This run uses the IHP SG13G2 PDK with a modified .lib file. The gates' delay, capacitance and power values were changed, so the results differ from those of the original IHP SG13G2. The other PDK files (.lef, .gds, wire RC) are unchanged.

**src/rtl/ahfp_pipeline_pkg.sv**
```systemverilog
// Shared constants and helpers for the AHFP delay line.
package ahfp_pipeline_pkg;

  // Defaults used when an instance does not override the parameters.
  localparam int AHFP_DEFAULT_WIDTH  = 32;
  localparam int AHFP_DEFAULT_STAGES = 10;

  // Upper bound on STAGES; also sets the width of the popcount argument.
  localparam int AHFP_MAX_STAGES = 256;

  // Effective tap depth: a selector of 0 or above the stage count
  // falls back to the full depth.
  function automatic int ahfp_clamp_depth(input int sel, input int stages);
    if ((sel >= 1) && (sel <= stages)) begin
      return sel;
    end
    return stages;
  endfunction

  // Number of set bits in a tag vector. Unused upper bits must be zero.
  function automatic int ahfp_popcount(input logic [AHFP_MAX_STAGES-1:0] bits);
    int count;
    count = 0;
    for (int i = 0; i < AHFP_MAX_STAGES; i++) begin
      if (bits[i]) begin
        count = count + 1;
      end
    end
    return count;
  endfunction

endpackage

```
**src/rtl/ahfp_pipeline_stage.sv**
```systemverilog
// One delay-line stage: a data register plus its valid tag.
// Data moves whenever the pipeline is enabled, even with a zero tag.
// Flush clears the tag regardless of enable and beats the incoming tag.
module ahfp_pipeline_stage
  import ahfp_pipeline_pkg::*;
#(
  parameter int WIDTH = AHFP_DEFAULT_WIDTH
) (
  input  logic             clk,
  input  logic             rst_n,
  input  logic             en,
  input  logic             flush,
  input  logic             in_valid,
  input  logic [WIDTH-1:0] in_data,
  output logic             out_valid,
  output logic [WIDTH-1:0] out_data
);

  // Data register: shifts on enable, holds on stall, zero on reset.
  always_ff @(posedge clk or negedge rst_n) begin
    if (!rst_n) begin
      out_data <= '0;
    end else if (en) begin
      out_data <= in_data;
    end
  end

  // Valid tag: flush clears it, otherwise it follows data on enable.
  always_ff @(posedge clk or negedge rst_n) begin
    if (!rst_n) begin
      out_valid <= 1'b0;
    end else if (flush) begin
      out_valid <= 1'b0;
    end else if (en) begin
      out_valid <= in_valid;
    end
  end

endmodule

```
**src/rtl/ahfp_pipeline_delay.sv**
```systemverilog
// Stallable, flushable delay line with a run-time selectable output tap.
//
// Handshake: in_valid qualifies in_data and out_valid qualifies out_data.
// There is no ready; the line accepts one word on every enabled edge and
// never back-pressures. en=0 freezes every stage together, and in_* is
// ignored while stalled.
//
// Output and inflight are combinational from the stage registers only,
// so there is no in->out combinational path for any depth setting.
// depth_sel may only change while inflight is 0 or together with flush;
// otherwise words between the old and new tap are skipped or repeated.
module ahfp_pipeline_delay
  import ahfp_pipeline_pkg::*;
#(
  parameter int WIDTH  = AHFP_DEFAULT_WIDTH,
  parameter int STAGES = AHFP_DEFAULT_STAGES,
  parameter int SEL_W  = $clog2(STAGES + 1)
) (
  input  logic             clk,
  input  logic             rst_n,
  input  logic             en,
  input  logic             flush,
  input  logic             in_valid,
  input  logic [WIDTH-1:0] in_data,
  input  logic [SEL_W-1:0] depth_sel,
  output logic             out_valid,
  output logic [WIDTH-1:0] out_data,
  output logic [SEL_W-1:0] inflight
);

  logic [WIDTH-1:0]           stage_data  [STAGES];
  logic                       stage_valid [STAGES];
  logic [AHFP_MAX_STAGES-1:0] tap_mask;
  int                         depth;

  // Stage chain: stage 0 takes the input port, each later stage takes
  // the previous one.
  for (genvar i = 0; i < STAGES; i++) begin : g_stage
    if (i == 0) begin : g_head
      ahfp_pipeline_stage #(
        .WIDTH (WIDTH)
      ) u_stage (
        .clk       (clk),
        .rst_n     (rst_n),
        .en        (en),
        .flush     (flush),
        .in_valid  (in_valid),
        .in_data   (in_data),
        .out_valid (stage_valid[i]),
        .out_data  (stage_data[i])
      );
    end else begin : g_body
      ahfp_pipeline_stage #(
        .WIDTH (WIDTH)
      ) u_stage (
        .clk       (clk),
        .rst_n     (rst_n),
        .en        (en),
        .flush     (flush),
        .in_valid  (stage_valid[i-1]),
        .in_data   (stage_data[i-1]),
        .out_valid (stage_valid[i]),
        .out_data  (stage_data[i])
      );
    end
  end

  // Effective depth after clamping out-of-range selectors.
  assign depth = ahfp_clamp_depth(int'(depth_sel), STAGES);

  // Tap mux: pick stage depth-1.
  always_comb begin
    out_data  = '0;
    out_valid = 1'b0;
    for (int i = 0; i < STAGES; i++) begin
      if (i == depth - 1) begin
        out_data  = stage_data[i];
        out_valid = stage_valid[i];
      end
    end
  end

  // Occupancy: count valid tags in the selected stages 0..depth-1.
  always_comb begin
    tap_mask = '0;
    for (int i = 0; i < STAGES; i++) begin
      if (i < depth) begin
        tap_mask[i] = stage_valid[i];
      end
    end
    inflight = SEL_W'(ahfp_popcount(tap_mask));
  end

endmodule
```
**config.mk**
```make
export PLATFORM = ihp-sg13g2
export DESIGN_NAME = ahfp_pipeline_delay
export DESIGN_NICKNAME = d
export VERILOG_FILES = /design/src/rtl/ahfp_pipeline_pkg.sv /design/src/rtl/ahfp_pipeline_stage.sv /design/src/rtl/ahfp_pipeline_delay.sv
export SDC_FILE = /design/constraint.sdc
export NUM_CORES = 1
export LEC_CHECK = 0
export ABC_AREA = 1
export BUFFER_PORTS_ARGS = -buffer_cell sg13g2_buf_4
export CAP_MARGIN = 10
export CORE_AREA = 18 18 242 245
export DETAILED_ROUTE_END_ITERATION = 16
export DIE_AREA = 0 0 260 263
export GPL_TIMING_DRIVEN = 1
export LIB_FILES = /design/modified/sg13g2_stdcell_typ_1p20V_25C.lib
export PLACE_DENSITY_LB_ADDON = 0.1
export SETUP_SLACK_MARGIN = 0.2
export SLEW_MARGIN = 20
export SYNTH_ARGS = -nofsm -noshare
export SYNTH_HDL_FRONTEND = slang
export SYNTH_SLANG_ARGS = --single-unit
export TNS_END_PERCENT = 5
```
**constraint.sdc**
```tcl
create_clock -name clk -period 2.14 [get_ports clk]
set_clock_uncertainty 0.05 [all_clocks]
set_input_delay 0.535 -clock clk [delete_from_list [all_inputs] [get_ports clk]]
set_output_delay 0.535 -clock clk [all_outputs]
set_load 0.05 [all_outputs]
```
**ihp-sg13g2_excerpts/config.mk**
```make
# Excerpt of ihp-sg13g2/config.mk
# The design's config.mk overrides what is set with ?=.
export DONT_USE_CELLS += \
sg13g2_lgcp_1 \
sg13g2_sighold \
sg13g2_slgcp_1 \
sg13g2_dfrbp_2
export IO_PLACER_V ?= Metal2
export IO_PLACER_H ?= Metal3
export CORE_MARGIN ?= 17.5
export PLACE_DENSITY ?= 0.65
export MIN_ROUTING_LAYER    ?= Metal2
export MAX_ROUTING_LAYER    ?= Metal5
```
**ihp-sg13g2_excerpts/tech.lef**
```lef
# Excerpt of ihp-sg13g2/lef/sg13g2_tech.lef
LAYER Metal2
  TYPE ROUTING ;
  DIRECTION VERTICAL ;
  PITCH 0.48 ;
  WIDTH 0.20 ;
END Metal2
LAYER Metal3
  TYPE ROUTING ;
  DIRECTION HORIZONTAL ;
  PITCH 0.42 ;
  WIDTH 0.20 ;
END Metal3
LAYER Metal4
  TYPE ROUTING ;
  DIRECTION VERTICAL ;
  PITCH 0.48 ;
  WIDTH 0.20 ;
END Metal4
LAYER Metal5
  TYPE ROUTING ;
  DIRECTION HORIZONTAL ;
  PITCH 0.42 ;
  WIDTH 0.20 ;
END Metal5
# Excerpt of ihp-sg13g2/lef/sg13g2_stdcell.lef
SITE CoreSite
  CLASS CORE ;
  SIZE 0.48 BY 3.78 ;
END CoreSite
```
**ihp-sg13g2_excerpts/setRC.tcl**
```tcl
# Excerpt of ihp-sg13g2/setRC.tcl
# Resistance in kohm and capacitance in pF, per um of wire. Final timing uses extracted values instead.
set_layer_rc -layer Metal2 -resistance 2.53519E-03 -capacitance 1.69121E-04
set_layer_rc -layer Metal3 -resistance 1.54329E-03 -capacitance 1.82832E-04
set_layer_rc -layer Metal4 -resistance 6.31424E-04 -capacitance 1.66454E-04
set_layer_rc -layer Metal5 -resistance 6.84051E-04 -capacitance 8.57431E-05
set_wire_rc -signal -resistance 2.07259E-03 -capacitance 1.73072E-04
set_wire_rc -clock -resistance 2.48603E-03 -capacitance 1.44812E-04
```
**ihp-sg13g2_excerpts/modified/cells.lib**
```liberty
/* modified .lib: these are not the original PDK's values */
/* An excerpt, not the whole library; the values are the modified ones that the flow read. Cells:
   for some kinds of gate, the type with the most instances after synthesis (run 1). Some cells of
   the worst setup path after synthesis (run 1) are included. Some of that path's arcs have their
   delay table, with only the index points near the path's slews and loads. The other tables are
   samples, cut to their first index points. Everything else is left out. */
/* /design/modified/sg13g2_stdcell_typ_1p20V_25C.lib (modified) */
library (sg13g2_stdcell_typ_1p20V_25C) {
  delay_model : table_lookup;
  capacitive_load_unit (1,pf);
  leakage_power_unit : "1pW";
  time_unit : "1ns";
  voltage_unit : "1V";
  nom_voltage : 1.2;
  power_lut_template (POWER_7x7ds1) {
    variable_1 : input_transition_time;
    variable_2 : total_output_net_capacitance;
  }
  lu_table_template (TIMING_DELAY_7x7ds1) {
    variable_1 : input_net_transition;
    variable_2 : total_output_net_capacitance;
  }
  power_lut_template (passive_POWER_7x1ds1) {
    variable_1 : input_transition_time;
  }
  cell (sg13g2_a21oi_1) {
    area : 9.072;
    cell_leakage_power : 66.3967;
    pin (Y) {
      direction : "output";
      function : "!((A1*A2)+B1)";
      max_capacitance : 0.3;
      timing () {
        related_pin : "A1";
        timing_sense : negative_unate;
        timing_type : combinational;
        cell_rise (TIMING_DELAY_7x7ds1) {
          index_1 ("0.0186, 0.0966, 0.174");
          index_2 ("0.001, 0.0234");
          values ( \
            "0.0375282, 0.142962", \
            "0.0581182, 0.16893", \
            "0.0693893, 0.190762" \
          );
        }
      }
    }
    pin (A1) {
      direction : "input";
      capacitance : 0.00277281;
      rise_capacitance : 0.00274705;
      fall_capacitance : 0.00279857;
    }
    pin (A2) {
      direction : "input";
      capacitance : 0.00280553;
      rise_capacitance : 0.00284815;
      fall_capacitance : 0.00276291;
    }
    pin (B1) {
      direction : "input";
      capacitance : 0.00264803;
      rise_capacitance : 0.0027129;
      fall_capacitance : 0.00258317;
    }
  }
  cell (sg13g2_and2_1) {
    area : 9.072;
    cell_leakage_power : 94.9509;
    pin (X) {
      direction : "output";
      function : "(A*B)";
      max_capacitance : 0.3;
      timing () {
        related_pin : "A";
        timing_sense : positive_unate;
        timing_type : combinational;
        cell_rise (TIMING_DELAY_7x7ds1) {
          index_1 ("0.0186, 0.0966");
          index_2 ("0.001, 0.0234");
          values ( \
            "0.053038, 0.108066", \
            "0.0787898, 0.134596" \
          );
        }
      }
    }
    pin (A) {
      direction : "input";
      capacitance : 0.00256799;
      rise_capacitance : 0.00256981;
      fall_capacitance : 0.00256615;
    }
    pin (B) {
      direction : "input";
      capacitance : 0.00256148;
      rise_capacitance : 0.00261539;
      fall_capacitance : 0.00250757;
    }
  }
  cell (sg13g2_buf_1) {
    area : 7.2576;
    cell_leakage_power : 77.2219;
    pin (X) {
      direction : "output";
      function : "A";
      max_capacitance : 0.3;
    }
    pin (A) {
      direction : "input";
      capacitance : 0.00210495;
      rise_capacitance : 0.00213224;
      fall_capacitance : 0.00207767;
    }
  }
  cell (sg13g2_buf_4) {
    area : 14.5152;
    pin (X) {
      direction : "output";
      function : "A";
      max_capacitance : 1.2;
      timing () {
        related_pin : "A";
        timing_sense : positive_unate;
        timing_type : combinational;
        cell_fall (TIMING_DELAY_7x7ds1) {
          index_1 ("0.0186, 0.0966, 0.174");
          index_2 ("0.001, 0.0936");
          values ( \
            "0.0493312, 0.10005", \
            "0.0788776, 0.130393", \
            "0.0983747, 0.151539" \
          );
        }
      }
    }
    pin (A) {
      direction : "input";
      capacitance : 0.003443;
      rise_capacitance : 0.00358906;
      fall_capacitance : 0.00329695;
    }
  }
  cell (sg13g2_dfrbpq_1) {
    area : 48.9888;
    cell_leakage_power : 316.52;
    pin (Q) {
      direction : "output";
      function : "IQ";
      max_capacitance : 0.3;
      timing () {
        related_pin : "CLK";
        timing_sense : non_unate;
        timing_type : rising_edge;
        cell_rise (TIMING_DELAY_7x7ds1) {
          index_1 ("0.0186, 0.0966, 0.174");
          index_2 ("0.001, 0.0234");
          values ( \
            "0.110982, 0.157305", \
            "0.137657, 0.184388", \
            "0.155882, 0.202527" \
          );
        }
      }
    }
    pin (CLK) {
      direction : "input";
      capacitance : 0.00315744;
      rise_capacitance : 0.00338506;
      fall_capacitance : 0.00289187;
      internal_power () {
        rise_power (passive_POWER_7x1ds1) {
          index_1 ("0.0186, 0.0966");
          values ( \
            "0.00894791, 0.00863501" \
          );
        }
      }
    }
    pin (D) {
      direction : "input";
      capacitance : 0.00161837;
      rise_capacitance : 0.00160686;
      fall_capacitance : 0.00162988;
    }
    pin (RESET_B) {
      direction : "input";
      capacitance : 0.00579879;
      rise_capacitance : 0.00581011;
      fall_capacitance : 0.00578935;
    }
    ff (IQ,IQN) {
      clear : "RESET_B'";
      clocked_on : "CLK";
      next_state : "D";
    }
  }
  cell (sg13g2_inv_1) {
    area : 5.4432;
    cell_leakage_power : 39.062;
    pin (Y) {
      direction : "output";
      function : "!(A)";
      max_capacitance : 0.3;
      timing () {
        related_pin : "A";
        timing_sense : negative_unate;
        timing_type : combinational;
        cell_rise (TIMING_DELAY_7x7ds1) {
          index_1 ("0.0186, 0.0966");
          index_2 ("0.001, 0.0234");
          values ( \
            "0.0162461, 0.0670686", \
            "0.0314684, 0.100629" \
          );
        }
      }
    }
    pin (A) {
      direction : "input";
      capacitance : 0.00286745;
      rise_capacitance : 0.0029192;
      fall_capacitance : 0.00281571;
    }
  }
  cell (sg13g2_mux2_1) {
    area : 18.144;
    cell_leakage_power : 91.1454;
    pin (X) {
      direction : "output";
      function : "(!S*A0)+(S*A1)";
      max_capacitance : 0.3;
      timing () {
        related_pin : "A0";
        timing_sense : positive_unate;
        timing_type : combinational;
        cell_rise (TIMING_DELAY_7x7ds1) {
          index_1 ("0.0186, 0.0966");
          index_2 ("0.001, 0.0234");
          values ( \
            "0.0894269, 0.169364", \
            "0.129626, 0.209939" \
          );
        }
      }
      internal_power () {
        related_pin : "S";
        rise_power (POWER_7x7ds1) {
          index_1 ("0.0186, 0.0966");
          index_2 ("0.001, 0.0234");
          values ( \
            "0.00571837, 0.00595814", \
            "0.00566082, 0.00588844" \
          );
        }
      }
    }
    pin (A0) {
      direction : "input";
      capacitance : 0.00328105;
      rise_capacitance : 0.00333115;
      fall_capacitance : 0.00323093;
    }
    pin (A1) {
      direction : "input";
      capacitance : 0.00340384;
      rise_capacitance : 0.00345374;
      fall_capacitance : 0.00335394;
    }
    pin (S) {
      direction : "input";
      capacitance : 0.00595937;
      rise_capacitance : 0.00601398;
      fall_capacitance : 0.00590476;
    }
  }
  cell (sg13g2_nand2_1) {
    area : 7.2576;
    cell_leakage_power : 36.5605;
    pin (Y) {
      direction : "output";
      function : "!(A*B)";
      max_capacitance : 0.3;
    }
    pin (A) {
      direction : "input";
      capacitance : 0.00343426;
      rise_capacitance : 0.00348389;
      fall_capacitance : 0.00338462;
    }
    pin (B) {
      direction : "input";
      capacitance : 0.00354396;
      rise_capacitance : 0.00368428;
      fall_capacitance : 0.00340364;
    }
  }
  cell (sg13g2_nand3_1) {
    area : 9.072;
    pin (Y) {
      direction : "output";
      function : "!(A*B*C)";
      max_capacitance : 0.3;
      timing () {
        related_pin : "A";
        timing_sense : negative_unate;
        timing_type : combinational;
        cell_rise (TIMING_DELAY_7x7ds1) {
          index_1 ("0.0186, 0.0966, 0.174");
          index_2 ("0.001, 0.0234");
          values ( \
            "0.0194701, 0.0679343", \
            "0.0374636, 0.1006", \
            "0.0463923, 0.126557" \
          );
        }
      }
    }
    pin (A) {
      direction : "input";
      capacitance : 0.00342693;
      rise_capacitance : 0.00346973;
      fall_capacitance : 0.00338412;
    }
    pin (B) {
      direction : "input";
      capacitance : 0.00358129;
      rise_capacitance : 0.00370674;
      fall_capacitance : 0.00345584;
    }
    pin (C) {
      direction : "input";
      capacitance : 0.00354521;
      rise_capacitance : 0.0036893;
      fall_capacitance : 0.00340113;
    }
  }
  cell (sg13g2_nor2_1) {
    area : 7.2576;
    cell_leakage_power : 49.7541;
    pin (Y) {
      direction : "output";
      function : "!(A+B)";
      max_capacitance : 0.3;
    }
    pin (A) {
      direction : "input";
      capacitance : 0.00349678;
      rise_capacitance : 0.00346401;
      fall_capacitance : 0.00352956;
    }
    pin (B) {
      direction : "input";
      capacitance : 0.00335692;
      rise_capacitance : 0.00344169;
      fall_capacitance : 0.00327214;
    }
  }
  cell (sg13g2_nor2_2) {
    area : 10.8864;
    pin (Y) {
      direction : "output";
      function : "!(A+B)";
      max_capacitance : 0.3;
      timing () {
        related_pin : "A";
        timing_sense : negative_unate;
        timing_type : combinational;
        cell_rise (TIMING_DELAY_7x7ds1) {
          index_1 ("0.0186, 0.0966");
          index_2 ("0.001, 0.0234");
          values ( \
            "0.0307278, 0.0828383", \
            "0.0489279, 0.10678" \
          );
        }
      }
    }
    pin (A) {
      direction : "input";
      capacitance : 0.00667382;
      rise_capacitance : 0.00662124;
      fall_capacitance : 0.0067264;
    }
    pin (B) {
      direction : "input";
      capacitance : 0.00644497;
      rise_capacitance : 0.00661379;
      fall_capacitance : 0.00627614;
    }
  }
  cell (sg13g2_o21ai_1) {
    area : 9.072;
    cell_leakage_power : 93.7136;
    pin (Y) {
      direction : "output";
      function : "!((A1+A2)*B1)";
      max_capacitance : 0.3;
      timing () {
        related_pin : "A1";
        timing_sense : negative_unate;
        timing_type : combinational;
        cell_rise (TIMING_DELAY_7x7ds1) {
          index_1 ("0.0186, 0.0966, 0.174");
          index_2 ("0.001, 0.0234, 0.039");
          values ( \
            "0.051468, 0.172193, 0.254858", \
            "0.0734182, 0.197145, 0.280027", \
            "0.0876907, 0.218499, 0.301685" \
          );
        }
      }
      internal_power () {
        related_pin : "B1";
        rise_power (POWER_7x7ds1) {
          index_1 ("0.0186, 0.0966");
          index_2 ("0.001, 0.0234");
          values ( \
            "0.00170888, 0.00222709", \
            "0.00155412, 0.00198893" \
          );
        }
      }
    }
    pin (A1) {
      direction : "input";
      capacitance : 0.00333783;
      rise_capacitance : 0.00342954;
      fall_capacitance : 0.00324613;
    }
    pin (A2) {
      direction : "input";
      capacitance : 0.00330719;
      rise_capacitance : 0.00349226;
      fall_capacitance : 0.00312212;
    }
    pin (B1) {
      direction : "input";
      capacitance : 0.00317753;
      rise_capacitance : 0.00326662;
      fall_capacitance : 0.00308844;
    }
  }
  cell (sg13g2_xnor2_1) {
    area : 14.5152;
    pin (Y) {
      direction : "output";
      function : "!(A^B)";
      max_capacitance : 0.3;
      timing () {
        related_pin : "B";
        timing_sense : non_unate;
        timing_type : combinational;
        cell_rise (TIMING_DELAY_7x7ds1) {
          index_1 ("0.0186, 0.0966");
          index_2 ("0.039, 0.0648, 0.108");
          values ( \
            "0.248614, 0.385348, 0.614011", \
            "0.282013, 0.418856, 0.647965" \
          );
        }
      }
    }
    pin (A) {
      direction : "input";
      capacitance : 0.00674615;
      rise_capacitance : 0.00678598;
      fall_capacitance : 0.00670632;
    }
    pin (B) {
      direction : "input";
      capacitance : 0.00610597;
      rise_capacitance : 0.00613153;
      fall_capacitance : 0.00608041;
    }
  }
  cell (sg13g2_xor2_1) {
    area : 14.5152;
    cell_leakage_power : 125.676;
    pin (X) {
      direction : "output";
      function : "(A^B)";
      max_capacitance : 0.3;
    }
    pin (A) {
      direction : "input";
      capacitance : 0.00689432;
      rise_capacitance : 0.00697638;
      fall_capacitance : 0.00681226;
    }
    pin (B) {
      direction : "input";
      capacitance : 0.00616273;
      rise_capacitance : 0.00626012;
      fall_capacitance : 0.00606534;
    }
  }
}
```
(results with the modified .lib)
Cells and area after synthesis (run 1), for the excerpt's cell types
- cells by type (library cell ; number ; area (um2)):
    dfrbpq_1 ; 330 ; 16166.3
    nor2_1 ; 181 ; 1313.6
    nand2_1 ; 168 ; 1219.3
    inv_1 ; 163 ; 887.2
    o21ai_1 ; 145 ; 1315.4
    mux2_1 ; 126 ; 2286.1
    buf_1 ; 88 ; 638.7
    a21oi_1 ; 78 ; 707.6
    nand3_1 ; 39 ; 353.8
    xor2_1 ; 2 ; 29.0
    nor2_2 ; 2 ; 21.8
    buf_4 ; 1 ; 14.5
    xnor2_1 ; 1 ; 14.5
    and2_1 ; 1 ; 9.1
    other types (8) ; 154 ; 1852.4
    all cells ; 1479 ; 26829.4

Worst setup path after synthesis (run 1), arc by arc
OpenSTA, ideal clock, no wires.
- kind: input -> output
- arrival at the input port: 0.5350 ns
- arcs (library cell ; timing arc ; edges ; slew at the input (ns) ; fanout ; load (pF) ; arc delay (ns) ; arrival at the output (ns)):
    buf_4 ; A -> X ; fall -> fall ; 0.0000 ; 6 ; 0.0232 ; 0.0544 ; 0.5894
    nor2_2 ; A -> Y ; fall -> rise ; 0.0253 ; 3 ; 0.0129 ; 0.0602 ; 0.6496
    nand2_2 ; A -> Y ; rise -> fall ; 0.0557 ; 8 ; 0.0248 ; 0.0722 ; 0.7218
    nand2_1 ; A -> Y ; fall -> rise ; 0.0671 ; 1 ; 0.0068 ; 0.0424 ; 0.7642
    nand2_2 ; A -> Y ; rise -> fall ; 0.0354 ; 3 ; 0.0095 ; 0.0394 ; 0.8036
    nand2_1 ; A -> Y ; fall -> rise ; 0.0330 ; 1 ; 0.0035 ; 0.0259 ; 0.8295
    nand2_1 ; A -> Y ; rise -> fall ; 0.0304 ; 2 ; 0.0068 ; 0.0445 ; 0.8740
    nand2_1 ; A -> Y ; fall -> rise ; 0.0396 ; 1 ; 0.0035 ; 0.0275 ; 0.9015
    nand2_1 ; A -> Y ; rise -> fall ; 0.0276 ; 4 ; 0.0136 ; 0.0659 ; 0.9674
    nand2_1 ; A -> Y ; fall -> rise ; 0.0682 ; 2 ; 0.0102 ; 0.0519 ; 1.0192
    nand2_2 ; A -> Y ; rise -> fall ; 0.0525 ; 3 ; 0.0096 ; 0.0436 ; 1.0628
    nand3_1 ; A -> Y ; fall -> rise ; 0.0402 ; 3 ; 0.0104 ; 0.0466 ; 1.1094
    nand2_1 ; A -> Y ; rise -> fall ; 0.0525 ; 2 ; 0.0068 ; 0.0504 ; 1.1598
    nand2_1 ; A -> Y ; fall -> rise ; 0.0424 ; 2 ; 0.0069 ; 0.0364 ; 1.1962
    nand3_1 ; A -> Y ; rise -> fall ; 0.0345 ; 5 ; 0.0164 ; 0.1095 ; 1.3057
    nand3_1 ; A -> Y ; fall -> rise ; 0.1194 ; 1 ; 0.0037 ; 0.0483 ; 1.3540
    nand2_1 ; B -> Y ; rise -> fall ; 0.0372 ; 3 ; 0.0122 ; 0.0678 ; 1.4218
    a21oi_1 ; A1 -> Y ; fall -> rise ; 0.0617 ; 1 ; 0.0061 ; 0.0738 ; 1.4955
    xnor2_1 ; B -> Y ; rise -> rise ; 0.0647 ; 1 ; 0.0500 ; 0.3267 ; 1.8222
- arrival time: 1.8222 ns
- data required time: 1.5550 ns
- slack: -0.2672 ns

(results with the modified .lib)
==> results of run 1 <==
==> critical path, cell delays in order <==
cell     delay [ps]
buf_16           40
nor2_2           90
nand2_2          70
nand3_1          70
nand3_1         100
nand3_1          50
buf_4            80
buf_1            50
nand3_1          60
nand3_1          70
nand3_1         100
buf_1            70
nand3_1          50
nand3_1          80
nand2_2          40
nand3_1          90
buf_1            80
a21oi_2          50
buf_8            70
==> power by group through the flow <==
stage / logic, mW / clock network [mW] / registers, mW
after floorplan: 0.966 / 0 / 8.09
after global placement: 1.47 / 0 / 8.22
after detailed placement: 1.50 / 0 / 8.23
after CTS: 1.57 / 4.33 / 8.20
after global routing: 1.77 / 4.56 / 8.29
final: 1.59 / 4.30 / 8.20
==> flip-flops by register name, indices dropped and copies added, names as in the netlist <==
register                          flops
g_stage.g_head.u_stage.out_valid      1
g_stage.g_body.u_stage.out_data     288
g_stage.g_head.u_stage.out_data      32
g_stage.g_body.u_stage.out_valid      9
==> final timing paths <==
check | startpoint | endpoint | depth (start not counted)
max | depth_sel[3] | inflight[3] | 19
min | g_stage[0].g_head.u_stage.out_data[18] | g_stage[1].g_body.u_stage.out_data[18] | 2
max reg2reg | g_stage[2].g_body.u_stage.out_data[26] | g_stage[3].g_body.u_stage.out_data[26] | 1
min reg2reg | g_stage[0].g_head.u_stage.out_data[18] | g_stage[1].g_body.u_stage.out_data[18] | 2
max in group asynchronous | rst_n | g_stage[7].g_body.u_stage.out_data[30] | 4
min in group asynchronous | rst_n | g_stage[8].g_body.u_stage.out_data[27] | 2
==> synth_stat cells (all sizes together) <==
library cell    n
buf            89
and2            1
nand4          23
nand2         172
a21oi          78
a22oi          51
xnor2           1
o21ai         145
mux2          126
nor4           12
a221oi         54
nand3          39
nor2          183
nor3            3
xor2            2
dfrbpq        330
nor2b           3
nand2b          4
inv           163
==> layer usage <==
| metal | part of all wire (%) | vias to the layer above | GRT usage [%] |
|---|---|---|---|
| Metal2 | 50 | 5433 | 23.5 |
| Metal4 | 2.9 | 4 | 0.197 |
| Metal1 | - | 5982 | - |
| Metal5 | 0.067 | - | 0 |
| Metal3 | 47 | 231 | 16.7 |
==> layout make-up <==
type	instances	area share, %
inverters	163	2.79
multi-input cells	897	28.0
repair buffers	368	13.5
flip-flops and latches	330	48.4
clock buffers	57	7.16
clock inverters	1	0.0544
==> metrics by stage <==
| step | hold WS, ps | power (mW) | worst slack [ps] | setup TNS (ps) |
|---|---|---|---|---|
| 5_1_grt | 153 | 14.6 | -434 | -1630 |
| 3_3_place_gp | 140 | 9.68 | -195 | -675 |
| 6_report | 148 | 14.1 | -312 | -1160 |
| 4_1_cts | 145 | 14.1 | -237 | -844 |
| 3_5_place_dp | 143 | 9.73 | -303 | -1140 |
| 2_1_floorplan | 137 | 9.06 | -219 | -685 |
==> kinds of logic (layout without fill, tap and decap cells) <==
kind of cell    count (synthesis)  after routing
simple gates                  440            440
flops                         330            330
compound gates                328            328
buf+inv                       252            589
mux                           126            126
xor+xnor                        3              3
==> cells in the final DEF (no fill, tap or decap), types with 2 or more instances in the layout <==
cell / synthesis / final
a21oi_1: 78 / 71
a21oi_2: 0 / 7
a221oi_1: 54 / 54
a22oi_1: 51 / 51
buf_1: 88 / 205
buf_16: 0 / 61
buf_2: 0 / 26
buf_4: 1 / 80
buf_8: 0 / 53
dfrbpq_1: 330 / 330
inv_1: 163 / 153
inv_2: 0 / 5
inv_4: 0 / 4
inv_8: 0 / 2
mux2_1: 126 / 126
nand2_1: 168 / 153
nand2_2: 4 / 19
nand2b_1: 4 / 3
nand3_1: 39 / 39
nand4_1: 23 / 23
nor2_1: 181 / 171
nor2_2: 2 / 12
nor2b_1: 3 / 2
nor3_1: 3 / 2
nor4_1: 12 / 4
nor4_2: 0 / 8
o21ai_1: 145 / 145
xor2_1: 2 / 2
==> timing repair <==
action                     4_1_cts  5_1_grt
setup buffers                   11        8
gates resized for setup         91       60
hold buffers                     0        0
setup endpoints to repair       37       37
pin swaps                       66       78
==> qor.yml, run 1 <==
outcome: "finished with violations"
violations: "negative setup slack"
crit_path_end_kind: "output pin"
synthToLayoutAreaGrowth_pct: 24.4
place_congestion: 0.487
yosys_register_bits: 330
drive_gt1_share_pct: 15.4
first_global_vias: 12000
synth_simple_gate_area_share_pct: 12.8
fin_util_pct: 66.9
crit_required_ps: 1550
grt_overflow: 0
die_width_um: 260
p_clk_share_pct: 30.5
yosys_warnings: 1
numClockSinks: 330
yosysTopAreaCell: "dfrbpq_1"
crit_type: "in -> out"
initial_core_util_pct: 53.8
power.leakage_nw: 660
synth_comb_area_leader: "simple AND/OR/NAND/NOR gates"
min_period_over_period_pct: 115
tap_cells: 0
rsz0062_at_grt: "true"
dpl.hpwl_um: 37700
pwr-share-seq_pct: 58.2
dieArea_um2: 68400
row_count: 59
crit_path_start_kind: "primary input"
ioPinCount: 78
report.final.slew_viol_count: 0
grt_pass1_wl_um: 80900
multi_input_area_um2: 9360
crit_fanout: 5
arrival_ps: 1870
clock_latency_ps: 240
die_y_um: 263
grt_max_degree: 9
routed_wl_um: 52000
tightest_slew_ps: 214
power.switching_mw: 3.31
netlist-cell-type-count: 22
switching_share_pct: 23.5
wl_metal4_um: 1490
period_needed_ps: 2450
synthesis.nets: 1520
synth_xor_area_share_pct: 0.162
clock_path_buffers: 3
yosys-mux-area-fraction_pct: 8.52
wl_per_cell_um: 28.6
cts.reportedPaths.clkPinSlew_ps: 20
placed_cell_area_um2: 29700
max-vdd-ir-drop_mv: 5.68
antenna_found_initial: 0
syn_inst: 1479
vias_per_cell: 6.42
p_int_mw: 10.8
fillCellCount: 2257
relSlewSlack_pct: 91.5
hold_violations: 0
regArea_um2: 16200
post-route-drc-count: 0
placeableCoreArea_um2: 49900
dr_wl_metal3_um: 24400
drt-initial-drc-count: 639
synth_area_per_cell_um2: 18.1
drt-pass1-iter-count: 5
synth_top_area_share_pct: 60.3
max_freq_mhz: 408
cts_tree: "built"
layout.cells.non_filler: 1816
htreeDepth: 3
final_nets: 1852
drv_fanout: 0
ys_seq_area_share_pct: 60.3
final_area_um2: 33400
synth_compound_area_share_pct: 12.5
diodes: 0
cts_buffers: 51
setup_violations: 4
power.density_nw_per_um2: 422
setup_slack_ps: -312
grtUsageTotal_pct: 9.91
hold_path.class: "reg -> reg"
ant_nets: 0
synth_area_leaders: "dfrbpq_1, mux2_1, o21ai_1"
port_buffers: 77
cts_root_buf: "buf_8"
syn_area_um2: 26800
dp_cells: 1739
num_vias: 11700
drv_cap: 0
wl_metal2_um: 26100
reg2reg_slack_ps: 1710
pwr-share-comb_pct: 11.3
Power figures use the tool's default switching activity.
==> run 2: changes to the inputs <==
Settings changed: GPL_TIMING_DRIVEN 1 to not set, PLACE_DENSITY set to 0.77, PLACE_DENSITY_LB_ADDON 0.1 to not set, TNS_END_PERCENT 5 to 100.
(results with the modified .lib)
==> qor.yml, run 2 (synthesis gave the netlist of run 1 again) <==
outcome: "finished with violations"  # unchanged
grt_max_degree: 9  # unchanged
synthToLayoutAreaGrowth_pct: 23.3  # was 24.4%
crit_buf_inv: 3  # was 6
r2r_start: "g_stage[3].g_body.u_stage.out_data[31]"  # was g_stage[2].g_body.u_stage.out_data[26]
drv_cap: 0  # unchanged
path_delay_family: "simple AND/OR/NAND/NOR gates"  # unchanged
period_needed_ps: 2430  # was 2450 ps
largestRegisters: "g_stage.g_body.u_stage.out_data x288, g_stage.g_head.u_stage.out_data x32, g_stage.g_body.u_stage.out_valid x9"  # unchanged
port_buffers: 77  # unchanged
drv_fanout: 0  # unchanged
pwr-share-seq_pct: 58.2  # about the same
drt-pass1-iter-count: 5  # unchanged
placeableCoreArea_um2: 49900  # unchanged
grt_pass1_wl_um: 82500  # was 80900 um
power.density_nw_per_um2: 427  # was 422 nW/um2
p_int_mw: 10.8  # about the same
crit_fanout: 5  # unchanged
path_common_cell: "nand2_2"  # was nand3_1
numClockSinks: 330  # unchanged
largest_reg_flops: 288  # unchanged
violations: "negative setup slack"  # unchanged
crit_type: "in -> out"  # unchanged
routed_wl_um: 52900  # was 52000 um
wl_per_cell_um: 28.9  # was 28.6 um
cts_buffers: 51  # unchanged
clock_latency_ps: 240  # about the same
layout.cells.most_common: "dfrbpq_1"  # unchanged
die_y_um: 263  # unchanged
crit_path_cell_trace: "buf_16 -> nor2_2 -> nand2_2 -> nand3_1 -> nand2_1 -> nand2_2 -> nand3_1 -> nand2_1 -> nand2_2 -> nand3_1 -> nand2_2 -> nand2_2 -> nand3_1 -> nand2b_1 -> nand2_2 -> nand3_1 -> buf_2 -> nand2_2 -> nand2_2 -> nand2_2 -> buf_8"  # was buf_16 -> nor2_2 -> nand2_2 -> nand3_1 -> nand3_1 -> nand3_1 -> buf_4 -> buf_1 -> nand3_1 -> nand3_1 -> nand3_1 -> buf_1 -> nand3_1 -> nand3_1 -> nand2_2 -> nand3_1 -> buf_1 -> a21oi_2 -> buf_8
crit_required_ps: 1550  # about the same
hold_violations: 0  # unchanged
tightest_slew_ps: 215  # was 214 ps
holdCritStartpoint: "g_stage[1].g_body.u_stage.out_data[17]"  # was g_stage[0].g_head.u_stage.out_data[18]
grt_overflow: 0  # unchanged
cts.reportedPaths.clkPinSlew_ps: 20  # about the same
reg2reg_slack_ps: 1700  # was 1710 ps
htreeDepth: 3  # unchanged
max-vdd-ir-drop_mv: 7.85  # was 5.68 mV
dieArea_um2: 68400  # unchanged
ctsHoldBuffers: 0  # unchanged
initial_core_util_pct: 53.8  # unchanged
multi_input_area_um2: 9260  # was 9360 um2
r2r_cells: 2  # was 1
grtUsageTotal_pct: 10.0  # was 9.91%
min_path_cells: 2  # unchanged
pwr-share-comb_pct: 11.7  # was 11.3%
first_global_vias: 12000  # about the same
setup_slack_ps: -286  # was -312 ps
wl_metal4_um: 2610  # was 1490 um
placed_cell_area_um2: 29600  # was 29700 um2
diodes: 0  # unchanged
final_nets: 1866  # was 1852
slowest_delay_ps: 120  # was 100 ps
relSlewSlack_pct: 91.4  # was 91.5%
dr_wl_metal3_um: 23000  # was 24400 um
tap_cells: 0  # unchanged
arrival_ps: 1840  # was 1870 ps
tns_ps: -5900  # was -1160 ps
timing.rr.end: "g_stage[3].g_body.u_stage.out_data[31]"  # was g_stage[3].g_body.u_stage.out_data[26]
regArea_um2: 16200  # unchanged
min_period_over_period_pct: 113  # was 115%
cts_tree: "built"  # unchanged
power.switching_mw: 3.32  # was 3.31 mW
crit_path_start_kind: "primary input"  # unchanged
ant_nets: 0  # unchanged
die_width_um: 260  # unchanged
num_vias: 11900  # was 11700
drt-initial-drc-count: 805  # was 639
power.leakage_nw: 666  # was 660 nW
top_register: "g_stage.g_body.u_stage.out_data"  # unchanged
dpl.hpwl_um: 37900  # was 37700 um
clock_path_buffers: 3  # unchanged
wl_metal2_um: 27200  # was 26100 um
p_clk_share_pct: 30.2  # was 30.5%
crit_path_end_kind: "output pin"  # unchanged
report.final.slew_viol_count: 0  # unchanged
switching_share_pct: 23.5  # about the same
vias_per_cell: 6.49  # was 6.42
slowest_stage: "nand3_1"  # unchanged
setup_violations: 37  # was 4
final_area_um2: 33100  # was 33400 um2
rsz0062_at_grt: "true"  # unchanged
antenna_found_initial: 0  # unchanged
min_to: "g_stage[2].g_body.u_stage.out_data[17]"  # was g_stage[1].g_body.u_stage.out_data[18]
ioPinCount: 78  # unchanged
row_count: 59  # unchanged
place_congestion: 0.490  # was 0.487
post-route-drc-count: 0  # unchanged
final_cell_mix: "dfrbpq_1, buf_1, nor2_1"  # unchanged
max_freq_mhz: 412  # was 408 MHz
drive_gt1_share_pct: 15.1  # was 15.4%
cts_root_buf: "buf_8"  # unchanged
hold_path.class: "reg -> reg"  # unchanged
fillCellCount: 2226  # was 2257
==> run 2: through the flow <==
| stage | worst slack [ps] | utilization, % | cells | hold WS (ps) | power [mW] |
|---|---|---|---|---|---|
| 2_1_floorplan | -218 | - | 1479 | 137 | 9.06 |
| 3_5_place_dp | -283 | 59.3 | 1736 | 143 | 9.75 |
| 5_1_grt | -391 | 66.3 | 1830 | 146 | 14.6 |
| 6_report | -286 | 66.3 | 1830 | 146 | 14.1 |
| 3_3_place_gp | -176 | 59.3 | 1736 | 140 | 9.67 |
| 4_1_cts | -217 | 66.0 | 1825 | 140 | 14.1 |
==> run 2: repair_timing <==
action | CTS | global route
resized for setup | 95 | 25
pin swaps | 40 | 31
endpoints found under the setup margin | 37 | 37
cloned | 0 | 0
setup buffers | 31 | 5
==> run 2: how the worst max path moves through the flow <==
| stage | from | endpoint | slack, ps | cells after the start |
|---|---|---|---|---|
| after floorplan | depth_sel[1] | inflight[1] | -220 | 17 |
| after global placement | depth_sel[0] | inflight[2] | -180 | 21 |
| after detailed placement | depth_sel[0] | inflight[2] | -280 | 21 |
| after CTS | depth_sel[2] | inflight[2] | -220 | 21 |
| after global routing | depth_sel[3] | inflight[2] | -390 | 21 |
| final | depth_sel[3] | inflight[2] | -290 | 21 |
==> run 2: final cells by class <==
cell class                 count  share of cell area [%]
timing repair buffer         382                    13.1
multi-input combinational    897                    28.0
inverter                     163                    2.76
sequential                   330                    48.9
clock inverter                 1                  0.0549
clock buffer                  57                    7.23
==> run 2: worst register-to-register path, stage by stage, from the launching register on <==
cell and delay [ps]:
dfrbpq_1 130, nor2_1 90, a21oi_1 60
==> run 2: power by group through the flow <==
stage                     registers [mW]  logic (mW)  clock network [mW]
after floorplan                     8.09       0.967                   0
after global placement              8.21        1.46                   0
after detailed placement            8.24        1.51                   0
after CTS                           8.21        1.62                4.27
after global routing                8.30        1.82                4.50
final                               8.22        1.65                4.26
==> run 2: layer usage <==
layer,GRT usage [%],part of all wire [%]
Metal2,25.4,51
Metal4,0.134,4.9
Metal5,0,0.16
Metal3,15.6,43
==> run 3: changes to the inputs <==
Settings changed: SKIP_LAST_GASP set to 1.
(results with the modified .lib)
==> qor.yml, run 3 (synthesis gave the netlist of run 1 again) <==
outcome: "finished with violations"  # unchanged
violations: "negative setup slack"  # unchanged
first_global_vias: 12000  # about the same
antenna_found_initial: 0  # unchanged
placeableCoreArea_um2: 49900  # unchanged
hold_violations: 0  # unchanged
tns_ps: -5900  # about the same
final_nets: 1866  # unchanged
layout.cells.most_common: "dfrbpq_1"  # unchanged
relSlewSlack_pct: 91.5  # was 91.4%
grtUsageTotal_pct: 9.94  # was 10.0%
fillCellCount: 2235  # was 2226
metal3_usage_pct: 15.6  # about the same
cts_root_buf: "buf_8"  # unchanged
largest_reg_flops: 288  # unchanged
drv_cap: 0  # unchanged
grt_overflow: 0  # unchanged
place_congestion: 0.490  # unchanged
htreeDepth: 3  # unchanged
wl_per_cell_um: 28.6  # was 28.9 um
post-place-ws_ps: -283  # unchanged
crit_type: "in -> out"  # unchanged
tap_cells: 0  # unchanged
top_usage_layer: "Metal2"  # unchanged
drt-pass1-iter-count: 5  # unchanged
row_count: 59  # unchanged
cts_buffers: 51  # unchanged
crit_required_ps: 1550  # about the same
num_vias: 11800  # was 11900
arrival_ps: 1840  # about the same
report.final.slew_viol_count: 0  # unchanged
power.leakage_nw: 666  # about the same
post-route-drc-count: 0  # unchanged
crit_fanout: 5  # unchanged
drv_fanout: 0  # unchanged
crit_path_start_kind: "primary input"  # unchanged
drive_gt1_share_pct: 14.3  # was 15.1%
grt_pass1_wl_um: 82000  # was 82500 um
total_power_mw: 14.1  # about the same
clock_latency_ps: 230  # was 240 ps
cts.reportedPaths.clkPinSlew_ps: 20  # about the same
rsz0062_at_grt: "true"  # unchanged
die_y_um: 263  # unchanged
initial_core_util_pct: 53.8  # unchanged
vias_per_cell: 6.45  # was 6.49
synthToLayoutAreaGrowth_pct: 23.0  # was 23.3%
dieArea_um2: 68400  # unchanged
max_freq_mhz: 413  # was 412 MHz
ant_nets: 0  # unchanged
ioPinCount: 78  # unchanged
numClockSinks: 330  # unchanged
setup_violations: 37  # unchanged
crit_path_end_kind: "output pin"  # unchanged
final_cell_mix: "dfrbpq_1, buf_1, nor2_1"  # unchanged
hold_path.class: "reg -> reg"  # unchanged
cts_tree: "built"  # unchanged
grt_max_degree: 9  # unchanged
port_buffers: 77  # unchanged
routed_wl_um: 52300  # was 52900 um
drt-initial-drc-count: 781  # was 805
use_metal4_pct: 0.0954  # was 0.134%
period_needed_ps: 2420  # was 2430 ps
metal2_usage_pct: 25.1  # was 25.4%
min_period_over_period_pct: 113  # about the same
max-vdd-ir-drop_mv: 7.87  # was 7.85 mV
setup_slack_ps: -281  # was -286 ps
die_width_um: 260  # unchanged
top_register: "g_stage.g_body.u_stage.out_data"  # unchanged
dpl.hpwl_um: 37900  # unchanged
largestRegisters: "g_stage.g_body.u_stage.out_data x288, g_stage.g_head.u_stage.out_data x32, g_stage.g_body.u_stage.out_valid x9"  # unchanged
clock_path_buffers: 3  # unchanged
power.density_nw_per_um2: 427  # about the same
tightest_slew_ps: 214  # was 215 ps
diodes: 0  # unchanged
ctsHoldBuffers: 0  # unchanged
-- run 3: cell count changes in the layout (fill, tap and decap cells not counted), moves of 5 or more --
| cell | delta |
|---|---|
| nor2_1 | +5 |
| buf_2 | -6 |
| nor2_2 | -5 |
| buf_1 | +7 |
-- run 3: final timing paths --
kind	from	end	slack (ps)	depth (start not counted)
max	depth_sel[3]	inflight[2]	-280	21
min	g_stage[1].g_body.u_stage.out_data[17]	g_stage[2].g_body.u_stage.out_data[17]	150	2
max reg2reg	g_stage[8].g_body.u_stage.out_data[10]	g_stage[8].g_body.u_stage.out_data[10]	1700	1
min reg2reg	g_stage[1].g_body.u_stage.out_data[17]	g_stage[2].g_body.u_stage.out_data[17]	150	2
max in group asynchronous	rst_n	g_stage[2].g_body.u_stage.out_data[2]	1040	4
min in group asynchronous	rst_n	g_stage[3].g_body.u_stage.out_data[19]	530	2
-- run 3: area by class of cell --
type                            instances  area [um2]  share of cell area (%)
Clock buffer                           57        2390                    7.24
Timing Repair Buffer                  382        4280                    13.0
Sequential cell                       330       16200                    49.0
Inverter                              163         913                    2.77
Multi-Input combinational cell        897        9240                    28.0
Clock inverter                          1        18.1                  0.0550
-- run 3: worst max-delay path, stage by stage --
cell      delay [ps]
buf_16            40
nor2_2            90
nand2_2           60
nand3_1           50
nand2_1           60
nand2_2           30
nand3_1          120
nand2_1           80
nand2_2           60
nand3_1           70
nand2_2           60
nand2_2           30
nand3_1          110
nand2b_1         100
nand2_2           30
nand3_1           70
buf_2             70
nand2_2           20
nand2_2           40
nand2_2           30
buf_8             60
-- run 3: report_power, final --
group          internal [mW]  switching (mW)
Clock                   2.43            1.83
Sequential              7.76           0.452
Combinational          0.602            1.02
Total                   10.8            3.31
-- run 3: per-layer routing --
layer	routed length, um	vias to the layer above
Metal5	82	-
Metal1	-	6003
Metal2	27000	5427
Metal4	2220	6
Metal3	23000	361
-- run 3: timing repair --
action,CTS,global route
gates resized for setup,89,14
hold endpoints to repair,0,0
setup endpoints to repair,37,37
setup buffers,31,5
pin swaps,40,31
cloned,0,0
-- run 3: stage by stage --
step | utilization (%) | hold WS (ps) | cell area (um2) | cells
4_1_cts | 65.9 | 140 | 32900 | 1825
2_1_floorplan | - | 137 | 26900 | 1479
3_3_place_gp | 59.3 | 140 | 29600 | 1736
6_report | 66.1 | 146 | 33000 | 1830
5_1_grt | 66.1 | 145 | 33000 | 1830
3_5_place_dp | 59.3 | 143 | 29600 | 1736
